===== config.mk =====
export PLATFORM = ihp-sg13g2
export DESIGN_NAME = student_arbmux
export DESIGN_NICKNAME = d
export VERILOG_FILES = /design/src/rtl/student_arbmux_pkg.sv /design/src/rtl/student_rr_arbiter.sv /design/src/rtl/student_arbmux.sv
export SDC_FILE = /design/constraint.sdc
export NUM_CORES = 1
export LEC_CHECK = 0
export ABC_CLOCK_PERIOD_IN_PS = 1200
export BUFFER_PORTS_ARGS = -buffer_cell sg13g2_buf_4
export CORE_MARGIN = 24
export CORE_UTILIZATION = 44
export CTS_CLUSTER_DIAMETER = 150
export DETAILED_ROUTE_END_ITERATION = 8
export PLACE_DENSITY = 0.78
export SYNTH_ARGS = -nofsm -noshare
export SYNTH_HDL_FRONTEND = slang
export SYNTH_SLANG_ARGS = --single-unit
export TNS_END_PERCENT = 20

===== constraint.sdc =====
create_clock -name clk -period 1.2 [get_ports clk]
set_input_delay 0.24 -clock clk [delete_from_list [all_inputs] [get_ports clk]]
set_output_delay 0.24 -clock clk [all_outputs]
set_load 0.02 [all_outputs]

===== src/rtl/student_arbmux_pkg.sv =====
// Shared definitions for multi-source arbitrating blocks: arbitration
// mode codes and the channel-index width helper.
package student_arbmux_pkg;

    localparam int ARB_FIXED = 0;
    localparam int ARB_RR    = 1;

    // Width of a channel index for n channels, never narrower than one bit.
    function automatic int sel_width(input int n);
        return (n <= 2) ? 1 : $clog2(n);
    endfunction

endpackage


===== src/rtl/student_rr_arbiter.sv =====
// Combinational arbiter: picks one requesting channel, either rotating
// from a start pointer (round-robin) or lowest index first (fixed).
module student_rr_arbiter
    import student_arbmux_pkg::*;
#(
    parameter int N  = 4,
    parameter int RR = ARB_RR,
    localparam int SELW = sel_width(N)
) (
    input  logic [N-1:0]    req,
    input  logic [SELW-1:0] ptr,
    output logic [SELW-1:0] grant,
    output logic            any_req
);

    int              idx;
    logic [SELW-1:0] cand;
    logic            found;

    // Scan channels starting at ptr (or 0 in fixed mode), wrapping modulo N;
    // the first requester seen wins.
    always_comb begin
        grant = '0;
        found = 1'b0;
        idx   = 0;
        cand  = '0;
        for (int k = 0; k < N; k++) begin
            idx = (RR == ARB_RR) ? int'(ptr) + k : k;
            if (idx >= N) begin
                idx = idx - N;
            end
            cand = SELW'(idx);
            if (!found && req[cand]) begin
                found = 1'b1;
                grant = cand;
            end
        end
    end

    assign any_req = |req;

endmodule


===== src/rtl/student_arbmux.sv =====
// N-channel arbitrating multiplexer with a single registered output stage
// and valid/ready handshakes on every input and on the output.
module student_arbmux
    import student_arbmux_pkg::*;
#(
    parameter int WIDTH = 16,
    parameter int N     = 4,
    parameter int RR    = ARB_RR,
    localparam int SELW = sel_width(N)
) (
    input  logic                 clk,
    input  logic                 reset,
    input  logic [N*WIDTH-1:0]   in_data,
    input  logic [N-1:0]         in_valid,
    output logic [N-1:0]         in_ready,
    output logic [WIDTH-1:0]     out_data,
    output logic [SELW-1:0]      out_sel,
    output logic                 out_valid,
    input  logic                 out_ready
);

    logic [SELW-1:0]  grant;
    logic [SELW-1:0]  ptr;
    logic             any_req;
    logic             can_load;
    logic             load;

    logic [WIDTH-1:0] data_p1;
    logic [SELW-1:0]  sel_p1;
    logic             vld_p1;

    student_rr_arbiter #(
        .N  (N),
        .RR (RR)
    ) u_arb (
        .req     (in_valid),
        .ptr     (ptr),
        .grant   (grant),
        .any_req (any_req)
    );

    // The output slot can accept a word when empty or when it drains this
    // same edge, which gives back-to-back transfers with no bubble.
    assign can_load = !vld_p1 || out_ready;
    assign load     = can_load && any_req;

    // Only the granted channel sees ready, and only on a load edge.
    always_comb begin
        in_ready = '0;
        if (!reset && load) begin
            in_ready[grant] = 1'b1;
        end
    end

    // ---- stage p0 -> p1: output register and rotation pointer ----
    // Load the granted word, drain an empty-handed slot, or hold under stall.
    always_ff @(posedge clk) begin
        if (reset) begin
            vld_p1  <= 1'b0;
            data_p1 <= '0;
            sel_p1  <= '0;
            ptr     <= '0;
        end else if (load) begin
            vld_p1  <= 1'b1;
            data_p1 <= in_data[int'(grant)*WIDTH +: WIDTH];
            sel_p1  <= grant;
            if (RR == ARB_RR) begin
                ptr <= (grant == SELW'(N - 1)) ? '0 : grant + SELW'(1);
            end
        end else if (vld_p1 && out_ready) begin
            vld_p1 <= 1'b0;
        end
    end

    assign out_data  = data_p1;
    assign out_sel   = sel_p1;
    assign out_valid = vld_p1;

endmodule


===== ihp-sg13g2_excerpts/config.mk =====
# Excerpt of ihp-sg13g2/config.mk
# A value set with ?= is a default, which the design's own settings replace.
export DONT_USE_CELLS += \
sg13g2_lgcp_1 \
sg13g2_sighold \
sg13g2_slgcp_1 \
sg13g2_dfrbp_2
export IO_PLACER_V ?= Metal2
export IO_PLACER_H ?= Metal3
export CORE_MARGIN ?= 17.5
export PLACE_DENSITY ?= 0.65
export MIN_ROUTING_LAYER    ?= Metal2
export MAX_ROUTING_LAYER    ?= Metal5

===== ihp-sg13g2_excerpts/tech.lef =====
# Excerpt of ihp-sg13g2/lef/sg13g2_tech.lef
LAYER Metal1
  TYPE ROUTING ;
  DIRECTION HORIZONTAL ;
  PITCH 0.42 ;
  WIDTH 0.16 ;
END Metal1
LAYER Metal2
  TYPE ROUTING ;
  DIRECTION VERTICAL ;
  PITCH 0.48 ;
  WIDTH 0.20 ;
END Metal2
LAYER Metal3
  TYPE ROUTING ;
  DIRECTION HORIZONTAL ;
  PITCH 0.42 ;
  WIDTH 0.20 ;
END Metal3
LAYER Metal4
  TYPE ROUTING ;
  DIRECTION VERTICAL ;
  PITCH 0.48 ;
  WIDTH 0.20 ;
END Metal4
LAYER Metal5
  TYPE ROUTING ;
  DIRECTION HORIZONTAL ;
  PITCH 0.42 ;
  WIDTH 0.20 ;
END Metal5
# Excerpt of ihp-sg13g2/lef/sg13g2_stdcell.lef
SITE CoreSite
  CLASS CORE ;
  SIZE 0.48 BY 3.78 ;
END CoreSite

===== ihp-sg13g2_excerpts/setRC.tcl =====
# Excerpt of ihp-sg13g2/setRC.tcl
# Resistance in kohm and capacitance in pF, per um of wire. Final timing uses extracted values instead.
set_layer_rc -layer Metal2 -resistance 2.53519E-03 -capacitance 1.69121E-04
set_layer_rc -layer Metal3 -resistance 1.54329E-03 -capacitance 1.82832E-04
set_layer_rc -layer Metal4 -resistance 6.31424E-04 -capacitance 1.66454E-04
set_layer_rc -layer Metal5 -resistance 6.84051E-04 -capacitance 8.57431E-05
set_wire_rc -signal -resistance 2.07259E-03 -capacitance 1.73072E-04
set_wire_rc -clock -resistance 2.48603E-03 -capacitance 1.44812E-04

===== ihp-sg13g2_excerpts/cells.lib =====
/* Excerpt of the cell library that the flow read, with its values unchanged. Cells: for some kinds
   of gate, the type with the most total area after synthesis of the first run. Some cells of the
   worst setup path after layout of the first run are included. Some of that path's arcs have their
   delay table, in full. Further tables are examples, with their first few index points only.
   Everything else is left out. */
/* ihp-sg13g2/lib/sg13g2_stdcell_typ_1p20V_25C.lib */
library (sg13g2_stdcell_typ_1p20V_25C) {
  delay_model : table_lookup;
  capacitive_load_unit (1,pf);
  leakage_power_unit : "1pW";
  time_unit : "1ns";
  voltage_unit : "1V";
  nom_temperature : 25;
  nom_voltage : 1.2;
  operating_conditions (sg13g2_stdcell_typ_1p20V_25C) {
    process : 1;
    temperature : 25;
    voltage : 1.2;
  }
  lu_table_template (TIMING_DELAY_7x7ds1) {
    variable_1 : input_net_transition;
    variable_2 : total_output_net_capacitance;
  }
  power_lut_template (passive_POWER_7x1ds1) {
    variable_1 : input_transition_time;
  }
  cell (sg13g2_a221oi_1) {
    area : 14.5152;
    cell_leakage_power : 157.856;
    pin (Y) {
      direction : "output";
      function : "!((A1*A2)+(B1*B2)+C1)";
    }
    pin (A1) {
      direction : "input";
      capacitance : 0.00296655;
      rise_capacitance : 0.00294125;
      fall_capacitance : 0.00299185;
    }
    pin (A2) {
      direction : "input";
      capacitance : 0.00300247;
      rise_capacitance : 0.00305076;
      fall_capacitance : 0.00295419;
    }
    pin (B1) {
      direction : "input";
      capacitance : 0.00292453;
      rise_capacitance : 0.00291621;
      fall_capacitance : 0.00293285;
    }
    pin (B2) {
      direction : "input";
      capacitance : 0.00302059;
      rise_capacitance : 0.00308525;
      fall_capacitance : 0.00295594;
    }
    pin (C1) {
      direction : "input";
      capacitance : 0.0028559;
      rise_capacitance : 0.00293337;
      fall_capacitance : 0.00277843;
    }
  }
  cell (sg13g2_and4_1) {
    area : 14.5152;
    pin (X) {
      direction : "output";
      function : "(A*B*C*D)";
      timing () {
        related_pin : "A";
        timing_sense : positive_unate;
        timing_type : combinational;
        cell_rise (TIMING_DELAY_7x7ds1) {
          index_1 ("0.0186, 0.0966, 0.174, 0.3294, 0.6408, 1.263, 2.5074");
          index_2 ("0.001, 0.0234, 0.039, 0.0648, 0.108, 0.18, 0.3");
          values ( \
            "0.113783, 0.19665, 0.242218, 0.314731, 0.434768, 0.634549, 0.966897", \
            "0.14386, 0.227413, 0.2729, 0.345443, 0.465448, 0.665044, 0.997441", \
            "0.168425, 0.252895, 0.298685, 0.371451, 0.491633, 0.691146, 1.02355", \
            "0.205512, 0.291996, 0.338017, 0.410977, 0.531537, 0.730977, 1.06367", \
            "0.258575, 0.351427, 0.397371, 0.469836, 0.589715, 0.788515, 1.12142", \
            "0.332953, 0.439785, 0.486001, 0.559043, 0.678693, 0.87797, 1.20978", \
            "0.438103, 0.566954, 0.618976, 0.693217, 0.813993, 1.01386, 1.3455" \
          );
        }
      }
    }
    pin (A) {
      direction : "input";
      capacitance : 0.00236977;
      rise_capacitance : 0.0023564;
      fall_capacitance : 0.00238314;
    }
    pin (B) {
      direction : "input";
      capacitance : 0.00249579;
      rise_capacitance : 0.00253026;
      fall_capacitance : 0.00246131;
    }
    pin (C) {
      direction : "input";
      capacitance : 0.00249119;
      rise_capacitance : 0.00253497;
      fall_capacitance : 0.00244741;
    }
    pin (D) {
      direction : "input";
      capacitance : 0.00249915;
      rise_capacitance : 0.00255237;
      fall_capacitance : 0.00244592;
    }
  }
  cell (sg13g2_buf_1) {
    area : 7.2576;
    pin (X) {
      direction : "output";
      function : "A";
      timing () {
        related_pin : "A";
        timing_sense : positive_unate;
        timing_type : combinational;
        cell_rise (TIMING_DELAY_7x7ds1) {
          index_1 ("0.0186, 0.0966, 0.174, 0.3294, 0.6408, 1.263, 2.5074");
          index_2 ("0.001, 0.0234, 0.039, 0.0648, 0.108, 0.18, 0.3");
          values ( \
            "0.0497009, 0.115315, 0.158891, 0.230819, 0.350969, 0.551218, 0.884669", \
            "0.0829743, 0.149228, 0.192875, 0.26469, 0.385024, 0.585176, 0.91895", \
            "0.103788, 0.170779, 0.214343, 0.286279, 0.406452, 0.606907, 0.940268", \
            "0.132908, 0.202704, 0.246186, 0.317797, 0.437829, 0.63809, 0.971759", \
            "0.172056, 0.249008, 0.292117, 0.363637, 0.483223, 0.683356, 1.01661", \
            "0.224761, 0.315172, 0.358203, 0.429152, 0.5489, 0.747993, 1.08054", \
            "0.295565, 0.406667, 0.45348, 0.525325, 0.64542, 0.845755, 1.1786" \
          );
        }
      }
    }
    pin (A) {
      direction : "input";
      capacitance : 0.00226339;
      rise_capacitance : 0.00229273;
      fall_capacitance : 0.00223405;
    }
  }
  cell (sg13g2_dfrbpq_1) {
    area : 48.9888;
    cell_leakage_power : 510.516;
    pin (Q) {
      direction : "output";
      function : "IQ";
    }
    pin (CLK) {
      direction : "input";
      capacitance : 0.00276968;
      rise_capacitance : 0.00296935;
      fall_capacitance : 0.00253673;
      internal_power () {
        rise_power (passive_POWER_7x1ds1) {
          index_1 ("0.0186, 0.0966, 0.174");
          values ( \
            "0.0110468, 0.0106605, 0.0106869" \
          );
        }
      }
    }
    pin (D) {
      direction : "input";
      capacitance : 0.00141962;
      rise_capacitance : 0.00140953;
      fall_capacitance : 0.00142972;
    }
    pin (RESET_B) {
      direction : "input";
      capacitance : 0.00508666;
      rise_capacitance : 0.00509659;
      fall_capacitance : 0.00507838;
    }
    ff (IQ,IQN) {
      clear : "RESET_B'";
      clocked_on : "CLK";
      next_state : "D";
    }
  }
  cell (sg13g2_nor3_1) {
    area : 9.072;
    cell_leakage_power : 95.0841;
    pin (Y) {
      direction : "output";
      function : "!(A+B+C)";
    }
    pin (A) {
      direction : "input";
      capacitance : 0.00301098;
      rise_capacitance : 0.00297013;
      fall_capacitance : 0.00305182;
    }
    pin (B) {
      direction : "input";
      capacitance : 0.00302226;
      rise_capacitance : 0.00301265;
      fall_capacitance : 0.00303188;
    }
    pin (C) {
      direction : "input";
      capacitance : 0.00289876;
      rise_capacitance : 0.00297618;
      fall_capacitance : 0.00282134;
    }
  }
  cell (sg13g2_o21ai_1) {
    area : 9.072;
    cell_leakage_power : 126.64;
    pin (Y) {
      direction : "output";
      function : "!((A1+A2)*B1)";
      timing () {
        related_pin : "A1";
        timing_sense : negative_unate;
        timing_type : combinational;
        cell_rise (TIMING_DELAY_7x7ds1) {
          index_1 ("0.0186, 0.0966, 0.174, 0.3294, 0.6408, 1.263, 2.5074");
          index_2 ("0.001, 0.0234, 0.039, 0.0648, 0.108, 0.18, 0.3");
          values ( \
            "0.0668415, 0.223627, 0.330984, 0.508018, 0.804765, 1.29807, 2.12143", \
            "0.0953483, 0.256032, 0.363672, 0.540956, 0.837477, 1.33134, 2.15476", \
            "0.113884, 0.283765, 0.391799, 0.569293, 0.86581, 1.36012, 2.18272", \
            "0.14018, 0.334521, 0.447091, 0.626565, 0.923634, 1.41808, 2.24234", \
            "0.177062, 0.419033, 0.545726, 0.737104, 1.04045, 1.5361, 2.35958", \
            "0.230108, 0.545586, 0.69841, 0.92049, 1.25197, 1.76604, 2.59242", \
            "0.311662, 0.729801, 0.929623, 1.20332, 1.59581, 2.17108, 3.04503" \
          );
        }
      }
    }
    pin (A1) {
      direction : "input";
      capacitance : 0.00337155;
      rise_capacitance : 0.00346418;
      fall_capacitance : 0.00327892;
    }
    pin (A2) {
      direction : "input";
      capacitance : 0.0033406;
      rise_capacitance : 0.00352754;
      fall_capacitance : 0.00315366;
    }
    pin (B1) {
      direction : "input";
      capacitance : 0.00320963;
      rise_capacitance : 0.00329962;
      fall_capacitance : 0.00311964;
    }
  }
}

# Word-level counts from Yosys, hierarchy flattened

Cells that the tools add are included.

Register bits: 21
Latch bits: 0
Memory bits (writable): 0
Memory bits (read-only): 0
Bits of input ports: 71
Output and inout bits: 23
Word-level logic and storage cells: 64
Memories: 0

$add $sub $neg: 8
Multiply operators: 0
Divide/modulo/power cells: 0
Order comparisons: 10
Equality and inequality tests: 1
Shifts and indexed selects: 1
Muxes and demuxes: 25
Bitwise operators: 0
Reduce and logical (&&, ||, !) cells: 15

Operators by type and width:

| kind                                                               | count |
|---|---|
| indexed part select 64 x 7 -> 16 bit                               | 1 |
| 2-to-1 mux 2 bit                                                   | 9 |
| < comparator 2 x 3 -> 1 bit (second input constant)                | 5 |
| 2-to-1 mux 1 bit                                                   | 10 |
| greater-or-equal comparator 3 bit (second input constant)          | 3 |
| binary-select mux 1 bit (select 2 bit)                             | 4 |
| subtractor 2 x 1 -> 2 bit (second input constant)                  | 4 |
| logical AND 1 bit                                                  | 7 |
| adder 2 x 2 -> 3 bit (second input constant)                       | 2 |
| logical NOT 1 bit                                                  | 5 |
| 2-to-1 mux 4 bit                                                   | 1 |
| OR reduction 4 bit                                                 | 1 |
| adder 2 x 1 -> 3 bit (second input constant)                       | 1 |
| greater-or-equal comparator 2 x 3 -> 1 bit (second input constant) | 1 |
| adder 2 x 1 -> 2 bit (second input constant)                       | 1 |
| demux 1 bit (select 2 bit)                                         | 1 |
| equality test 2 bit (second input constant)                        | 1 |
| greater-or-equal comparator 2 x 1 -> 1 bit (second input constant) | 1 |
| nonzero test 2 bit                                                 | 1 |
| logical OR 1 bit                                                   | 1 |

# Logic depth before layout (Yosys ltp)

Gate-level depths: netlist of the first run.

Depth after elaboration: 19
Mapped depth: 8
Mapped depth without buffers: 5

# Modules after synthesis

Synthesis of the first run repeated with hierarchy kept, for this count alone.

Cell total of the unflattened synthesis: 138
Area total of the unflattened synthesis: 2674.4 um^2

Modules (own cells, without submodules):

| module             | times used | cells an instance | area each (um^2) | seq. area each (um^2) |
|---|---|---|---|---|
| student_arbmux     | 1          | 124               | 2538.3           | 1028.8 |
| student_rr_arbiter | 1          | 14                | 136.1            | 0.0 |

# Worst setup path after synthesis of the first run

OpenSTA, ideal clock, no wires.

Path kind: input to output
Start: input port in_valid[1]
End: output port in_ready[3]
Arrival: 1.016 ns
Setup slack: -0.056 ns
Cell stages on the path: 6
Cells stage by stage: buf_4 > nor4_1 > a21oi_1 > buf_4 > buf_2 > and4_1

Word-level cells in the longest chain between the ends: 17

RTL lines:

| what                                                                                                            | line                     | RTL |
|---|---|---|
| from (decl)                                                                                                     | student_arbmux.sv:14     | `input logic [N-1:0] in_valid,` |
| binary-select mux 1 bit (select 2 bit)                                                                          | student_rr_arbiter.sv:33 | `if (!found && req[cand]) begin` |
| 2-to-1 mux 1 bit (not written as such)                                                                          | student_rr_arbiter.sv:33 |  |
| 2-to-1 mux 1 bit                                                                                                | student_rr_arbiter.sv:33 |  |
| logical NOT 1 bit                                                                                               | student_rr_arbiter.sv:33 |  |
| logical AND 1 bit                                                                                               | student_rr_arbiter.sv:33 |  |
| 2-to-1 mux 1 bit                                                                                                | student_rr_arbiter.sv:33 |  |
| logical NOT 1 bit                                                                                               | student_rr_arbiter.sv:33 |  |
| logical AND 1 bit                                                                                               | student_rr_arbiter.sv:33 |  |
| 2-to-1 mux 1 bit                                                                                                | student_rr_arbiter.sv:33 |  |
| logical NOT 1 bit                                                                                               | student_rr_arbiter.sv:33 |  |
| logical AND 1 bit                                                                                               | student_rr_arbiter.sv:33 |  |
| 2-to-1 mux 2 bit                                                                                                | student_rr_arbiter.sv:33 |  |
| < comparator 2 x 3 -> 1 bit (not written as such) or greater-or-equal comparator 2 x 1 -> 1 bit (tied branches) | student_arbmux.sv:51     | `in_ready[grant] = 1'b1;` |
| logical AND 1 bit (not written as such)                                                                         | student_arbmux.sv:51     |  |
| 2-to-1 mux 1 bit (not written as such)                                                                          | student_arbmux.sv:51     |  |
| demux 1 bit (select 2 bit)                                                                                      | student_arbmux.sv:51     |  |
| 2-to-1 mux 4 bit *                                                                                              | student_arbmux.sv:50     | `if (!reset && load) begin` |
| to (decl)                                                                                                       | student_arbmux.sv:15     | `output logic [N-1:0] in_ready,` |

Every way passes the cells marked *; elsewhere a longest branch is shown, timed or not. The select of a mux whose other input is x is not followed.

# Worst setup path after layout of the first run

Start: register ptr[1]
End: output port in_ready[3]

Word-level cells in the longest chain between the ends: 19

RTL lines:

| what                                                                                                            | line                     | RTL |
|---|---|---|
| from (decl)                                                                                                     | student_arbmux.sv:23     | `logic [SELW-1:0] ptr;` |
| from (signal assigned)                                                                                          | student_arbmux.sv:68     | `ptr <= (grant == SELW'(N - 1)) ? '0 : grant + SELW'(1);` |
| parallel branches: the longest is 13 deep, another holds adder 2 x 1 -> 3 bit                                   | --                       |  |
| 2-to-1 mux 2 bit *                                                                                              | student_rr_arbiter.sv:33 |  |
| < comparator 2 x 3 -> 1 bit (not written as such) or greater-or-equal comparator 2 x 1 -> 1 bit (tied branches) | student_arbmux.sv:51     |  |
| logical AND 1 bit (not written as such)                                                                         | student_arbmux.sv:51     |  |
| 2-to-1 mux 1 bit (not written as such)                                                                          | student_arbmux.sv:51     |  |
| demux 1 bit (select 2 bit) *                                                                                    | student_arbmux.sv:51     |  |
| 2-to-1 mux 4 bit *                                                                                              | student_arbmux.sv:50     |  |

Every way passes the cells marked *. The select of a mux whose other input is x is not followed.

# Use of the excerpt's cells after synthesis of the first run

Cells by type:

| cell                          | count | area (um^2) |
|---|---|---|
| dfrbpq_1                      | 21    | 1028.8 |
| a221oi_1                      | 21    | 304.8 |
| o21ai_1                       | 21    | 190.5 |
| nor3_1                        | 18    | 163.3 |
| buf_1                         | 9     | 65.3 |
| and4_1                        | 1     | 14.5 |
| types not in the excerpt (18) | 130   | 1282.7 |
| total                         | 221   | 3049.9 |

# Cell delays on the worst setup path of the routed design of the first run

Extracted parasitics: loads include the wires, and delays are computed at the effective capacitance, not at the whole load.

Path kind: register to output
Clock arrival at the launching flip-flop: 0.2009 ns

Arc by arc:

| cell     | timing arc | transitions  | wire delay to the input (ns) | slew at the input (ns) | output load (pF) | arc delay (ns) |
|---|---|---|---|---|---|---|
| dfrbpq_2 | CLK -> Q   | rise -> rise | 0.0000                       | 0.0477                 | 0.0207           | 0.2122 |
| buf_8    | A -> X     | rise -> rise | 0.0003                       | 0.0542                 | 0.0143           | 0.0783 |
| buf_1    | A -> X     | rise -> rise | 0.0001                       | 0.0222                 | 0.0103           | 0.0785 |
| buf_8    | A -> X     | rise -> rise | 0.0001                       | 0.0504                 | 0.0121           | 0.0756 |
| nor2b_1  | A -> Y     | rise -> fall | 0.0002                       | 0.0211                 | 0.0040           | 0.0294 |
| o21ai_1  | A1 -> Y    | fall -> rise | 0.0000                       | 0.0269                 | 0.0140           | 0.1610 |
| and4_1   | A -> X     | rise -> rise | 0.0002                       | 0.1693                 | 0.0091           | 0.1976 |
| buf_8    | A -> X     | rise -> rise | 0.0000                       | 0.0625                 | 0.0292           | 0.0880 |

Arrival: 1.1235 ns
Data required time: 0.9600 ns
Setup slack: -0.1635 ns

==> results of run 1 <==
-- registers in the layout, summed over array words and instances, names as in the netlist --
name,flops
out_data,16
out_valid,1
ptr,2
out_sel,2
-- report_power, final --
| part | switching (mW) | internal, mW | total, mW |
|---|---|---|---|
| clock network | 0.183 | 0.161 | 0.345 |
| logic | 0.356 | 0.445 | 0.801 |
| registers | 0.0336 | 1.05 | 1.08 |
-- cell type report --
type                            count  area (um^2)  area share (%)
Clock buffer                        5         72.6            1.41
Clock inverter                      3         16.3           0.317
Inverter                           16         90.7            1.76
Multi-Input combinational cell    160         1710            33.2
Sequential cell                    21         1030            20.1
Tie cell                           21          152            2.96
Timing Repair Buffer              157         2070            40.3
-- worst max-delay path: stages (launching register included) --
cell	delay, ps
dfrbpq_2	210
buf_8	80
buf_1	80
buf_8	80
nor2b_1	30
o21ai_1	160
and4_1	200
buf_8	90
-- per-layer routing --
metal	vias up	part of all wire [%]	GRT usage (%)
Metal5	-	0	0
Metal2	963	59	21.2
Metal1	1118	-	-
Metal4	0	3.2	0
Metal3	56	37	10.3
-- cells in the final DEF, fill, tap and decap left out, types with 4 or more instances in the layout --
master	synthesis	layout
inv_1	16	17
buf_4	3	100
o21ai_1	21	21
and3_1	10	9
nor2b_1	4	4
buf_1	9	32
nor3_1	18	17
buf_2	8	17
mux2_1	8	8
nand2_1	12	12
dfrbpq_1	21	19
nand2b_1	4	4
a21o_1	9	9
buf_8	3	13
nor2_1	12	10
tiehi	1	21
a21oi_1	31	30
a221oi_1	21	21
-- metrics by stage --
step,cell area (um^2),hold WS [ps]
2_1_floorplan,3210,339
3_3_place_gp,4810,298
3_5_place_dp,4810,296
4_1_cts,4980,275
5_1_grt,5140,260
6_report,5140,270
-- cells by family after synthesis --
family	Yosys count	share of synthesized area, %
AO/OA/AOI/OAI	84	29.9
AND/OR/NAND/NOR	68	20.2
multiplexers	8	4.76
flip-flops	21	33.7
buffers and inverters	39	11.1
other	1	0.238
-- worst max-delay path by stage --
stage | to | slack [ps] | depth (start not counted)
final | in_ready[3] | -160 | 7
after CTS | in_ready[1] | -140 | 6
after detailed placement | out_data[4]$_SDFFE_PP0P_ | -130 | 8
after floorplan | in_ready[0] | -9 | 6
after global placement | out_data[1]$_SDFFE_PP0P_ | -90 | 8
after global routing | in_ready[3] | -230 | 7
-- repair_timing --
| item | 4_1_cts | 5_1_grt |
|---|---|---|
| setup buffers | 5 | 8 |
| endpoints found under the setup margin | 9 | 20 |
| cloned | 0 | 0 |
| pin swaps | 3 | 15 |
| gates resized for setup | 9 | 21 |
| hold buffers | 0 | 0 |
==> metrics.md, run 1 <==
| Metric | Value |
|---|---|
| Non-Filler Instances | 383 |
| P per Cell Area | 433 nW/um^2 |
| Post-DP HPWL | 8250 um |
| First-pass GRT wire length | 14,500 um |
| WL Metal3 | 3780 um |
| Most used DFF post-synth | dfrbpq_1 |
| ANT nets after route | 0 |
| Final setup vio count | 20 |
| Starting Density | 46.3% |
| CP Launch Type | register |
| Die ar. | 17,200 um^2 |
| Area leader, netlist | dfrbpq_1 |
| Unique masters post-synth | 24 |
| Avg Inst Size Synth | 13.8 um^2 |
| Wl on Metal2 | 5990 um |
| Status | finished with violations |
| Die width | 131 um |
| Max-slew headroom | 91.7% |
| Class of the most critical setup path | reg2out |
| Placed Cells incl. Taps | 362 |
| Top cells by count, synth | 31 x a21oi_1, 21 x a221oi_1, 21 x dfrbpq_1, 21 x o21ai_1, 18 x nor3_1 |
| Final slew viol count | 0 |
| Vias in the first global route | 2,170 |
| Post-layout util | 78.0% |
| Crit path max fanout | 3 |
| Area Overhead vs Synth | 68.6% |
| Pleak | 136 nW |
| # Max-Cap Violations | 0 |
| Clock skew | 4.43 ps |
| Critical R2R Launch | ptr[1]$_SDFFE_PP0P_ |
| R2R cell count | 9 |
| Chip height | 131 um |
| Fill count | 306 |
| Tmin final | 1360 ps |
| Gr usage total | 7.56% |
| Fin. Hold Viols | 0 |
| Clock sink total | 21 |
| Top cells by area, synth | dfrbpq_1 34%, a221oi_1 10%, a21oi_1 9.2%, o21ai_1 6.2%, nor3_1 5.4% |
| Routed vias/inst | 5.58 |
| Peak supply drop | 0.00583 V |
| Mapped Area | 3050 um^2 |
| Failing checks | setup timing |
| DP Worst Slack | -134 ps |
| Antenna violations before repair | 0 |
| Fin Setup TNS | -1360 ps |
| Yosys warns | 1 |
| Fmax | 0.733 GHz |
| Synth Instances | 221 |
| Required time of the critical path | 960 ps |
| H-tree depth | 2 |
| R2r setup slk | -80 ps |
| Arr. time, crit path | 1120 ps |
| Slew @ Worst Pin | 209 ps |
| Hold Path Origin | out_ready |
| Share of the synthesized area in the top cell type | 33.7% |
| CP Capture Type | output pin |
| DRC violations left | 0 |
| GRT overflow | 0 |
| Wire length on Metal4 | 328 um |
| Total wire length | 10,100 um |
| Bufs on Longest Clock Path | 2 |
| WL/cell | 26.4 um |
| Initial DRC Count | 139 |
| Cells on Worst Hold Path | 3 |
| Most common cell in the synthesized netlist | a21oi_1 |
| Clk slew on worst S/H paths | 50 ps |
| Hold Path End | out_valid$_SDFFE_PP0P_ |
| PnR worst setup slack | -164 ps |
| Sequential share of the synthesized area | 33.7% |
| Std cell rows | 21 |
| Core area | 6590 um^2 |
| # nets final | 453 |
| Antenna Cells | 0 |
| Routability cong. | 0.496 |
| CTS Root Cell | buf_4 |
| CP startpoint | ptr[1]$_SDFFE_PP0P_ |
| Worst Hold Class | in2reg |
| Fraction of final layout cells with drive strength greater than 1 | 36.8% |
| End of the worst register-to-register path | out_data[4]$_SDFFE_PP0P_ |
| Vias | 2,137 |
| CTS buffer count | 5 |
| Max-fanout violation count | 0 |
| Crit share post-route | 114% |
| Post-synthesis register bit count | 21 |
| First drt pass iteration count | 4 |
| CTS tree | done |
| Overall power | 2.23 mW |
| Unrepaired setup endpoints after global routing | yes |
| I/O Pins | 94 |
| Clk Latency, worst-skew pair | 200 ps |
| Tap cell count | 0 |
| Port bufs | 93 |
| Largest net degree at the start of global routing | 9 |
Power figures use the tool's default switching activity.
==> run 2, diff against run 1 <==
--- a/config.mk
+++ b/config.mk
@@ -8,4 +8,5 @@
 export ABC_CLOCK_PERIOD_IN_PS = 1200
 export BUFFER_PORTS_ARGS = -buffer_cell sg13g2_buf_4
+export CAP_MARGIN = 5
 export CORE_MARGIN = 24
 export CORE_UTILIZATION = 44
==> constraint.sdc (replaced) <==
create_clock -name clk -period 1.2 [get_ports clk]
set_input_delay 0.24 -clock clk [delete_from_list [all_inputs] [get_ports clk]]
set_output_delay 0.24 -clock clk [all_outputs]
set_load 0.01 [all_outputs]
==> metrics.md, run 2 (synthesis gave the netlist of run 1 again) <==
| Metric | Value |
|---|---|
| Clock skew | 2.22 ps (-2.21 ps) |
| GRT overflow | 0 (unchanged) |
| Tmin final | 1230 ps (-131 ps) |
| Area Overhead vs Synth | 63.7% |
| Crit path max fanout | 6 (+3) |
| CP Capture Type | output pin |
| First-pass GRT wire length | 14,500 um (-0.20%) |
| Gr usage total | 7.44% (-0.12 points) |
| Placed Cells incl. Taps | 359 (-0.83%) |
| CTS Root Cell | buf_4 |
| Tap cell count | 0 (unchanged) |
| Slew @ Worst Pin | 226 ps (+16.9 ps) |
| PnR worst setup slack | -32.9 ps (+131 ps) |
| Fmax | 0.811 GHz (+11%) |
| Vias in the first global route | 2,122 (-2.2%) |
| Status | finished with violations |
| Overall power | 2.15 mW (-3.6%) |
| I/O Pins | 94 (unchanged) |
| Fraction of final layout cells with drive strength greater than 1 | 34.8% (-2.0 points) |
| Final setup vio count | 12 (-40%) |
| Std cell rows | 21 (unchanged) |
| Largest net degree at the start of global routing | 9 (unchanged) |
| Required time of the critical path | 960 ps (about the same) |
| Final slew viol count | 0 (unchanged) |
| Fin. Hold Viols | 0 (unchanged) |
| Clk Latency, worst-skew pair | 190 ps (about the same) |
| # Max-Cap Violations | 0 (unchanged) |
| Class of the most critical setup path | reg2out |
| Critical path's slowest cell | dfrbpq_2 |
| Core area | 6590 um^2 (unchanged) |
| Max-slew headroom | 91.0% (-0.68 points) |
| Total wire length | 9580 um (-5.2%) |
| CP Launch Type | register |
| Worst Hold Class | in2reg |
| First drt pass iteration count | 4 (unchanged) |
| Buf/Inv on CP | 2 (-2) |
| P per Cell Area | 431 nW/um^2 (-0.66%) |
| Bufs on Longest Clock Path | 2 (unchanged) |
| Vias | 2,057 (-3.7%) |
| Post-DP HPWL | 8150 um (-1.1%) |
| Clk slew on worst S/H paths | 40 ps (about the same) |
| CP max stage delay | 220 ps (about the same) |
| DRC violations left | 0 (unchanged) |
| CTS tree | done |
| Commonest non-fill, non-tap cells in the layout | 102 x buf_4, 31 x buf_1, 30 x a21oi_1 |
| Hold buffer count at CTS | 0 (unchanged) |
| CP top delay family | simple AND/OR/NAND/NOR gates |
| Max-fanout violation count | 0 (unchanged) |
| Arr. time, crit path | 990 ps (-130 ps) |
| Clock sink total | 21 (unchanged) |
| DP Worst Slack | -97.4 ps (+36.1 ps) |
| Wl on Metal2 | 5680 um (-5.1%) |
| Wire length on Metal4 | 184 um (-44%) |
| Peak supply drop | 0.00413 V (-29%) |
| Initial DRC Count | 124 (-11%) |
| Die width | 131 um (unchanged) |
| Unrepaired setup endpoints after global routing | yes |
| H-tree depth | 2 (unchanged) |
| WL/cell | 25.5 um (-3.4%) |
| Starting Density | 46.3% (unchanged) |
| Most common cell after layout, fill and taps aside | buf_4 |
| Chip height | 131 um (unchanged) |
| Routability cong. | 0.502 (+1.4%) |
| Pleak | 143 nW (+4.8%) |
| Antenna violations before repair | 0 (unchanged) |
| Port bufs | 93 (unchanged) |
| # nets final | 446 (-1.5%) |
| Failing checks | setup timing |
| CTS buffer count | 5 (unchanged) |
| WL Metal3 | 3710 um (-1.8%) |
| Critical-path cell list | nand2b_1 > a221oi_1 > nor2_1 > inv_1 > nor3_2 > buf_4 |
| Antenna Cells | 0 (unchanged) |
| Die ar. | 17,200 um^2 (unchanged) |
| Routed vias/inst | 5.47 (-2.0%) |
| ANT nets after route | 0 (unchanged) |
| Max reg flops | 16 (unchanged) |
| Crit share post-route | 103% (-11 points) |
| Non-Filler Instances | 376 (-1.8%) |
[run 2: area by class of cell]
class	instances	area [um^2]
tie	21	152
inverter	16	87.1
fill	310	1600
sequential	21	1030
multi-input combinational	160	1700
timing repair buffer	150	1930
clock buffer	5	72.6
clock inverter	3	16.3
[run 2: repair_timing]
| action | CTS | global route |
|---|---|---|
| setup endpoints to repair | 16 | 20 |
| setup buffers | 7 | 3 |
| pin swaps | 8 | 7 |
| hold endpoints to repair | 0 | 0 |
| gates resized for setup | 5 | 12 |
[run 2: metrics by stage]
stage	setup TNS (ps)	hold WS (ps)	area, um^2	utilization [%]
after CTS	-54.1	270	4920	74.6
after global placement	-790	292	4760	72.2
after detailed placement	-1230	305	4760	72.2
after floorplan	0	303	3200	-
final	-289	278	4990	75.7
after global routing	-1400	271	4990	75.7
[run 2: power by group]
part / internal (mW) / switching (mW)
clock: 0.161 / 0.174
sequential: 1.05 / 0.0346
combinational: 0.418 / 0.310
total: 1.63 / 0.519
[run 2: worst reg2reg max path: stages, from the launching register on]
cell and delay, ps:
dfrbpq_2 230, inv_1 70, a221oi_1 220, buf_1 120, and2_2 120, buf_8 90
mux2_1 160, a21o_1 110
[run 2: final timing paths]
path / from / to / slack (ps) / depth (start not counted)
worst max register to register: ptr[1]$_SDFFE_PP0P_ / out_data[7]$_SDFFE_PP0P_ / -30 / 7
worst min register to register: out_sel[0]$_SDFFE_PP0P_ / out_sel[0]$_SDFFE_PP0P_ / 320 / 2
worst min-delay path: reset / out_data[14]$_SDFFE_PP0P_ / 280 / 3
worst max-delay path: ptr[0]$_SDFFE_PP0P_ / in_ready[2] / -30 / 6
[run 2: layer usage]
layer	share of wire (%)	vias to the layer above	track usage (%)
Metal5	0	-	0
Metal3	39	37	10.5
Metal4	1.9	0	0
Metal2	59	915	20.4
Metal1	-	1105	-
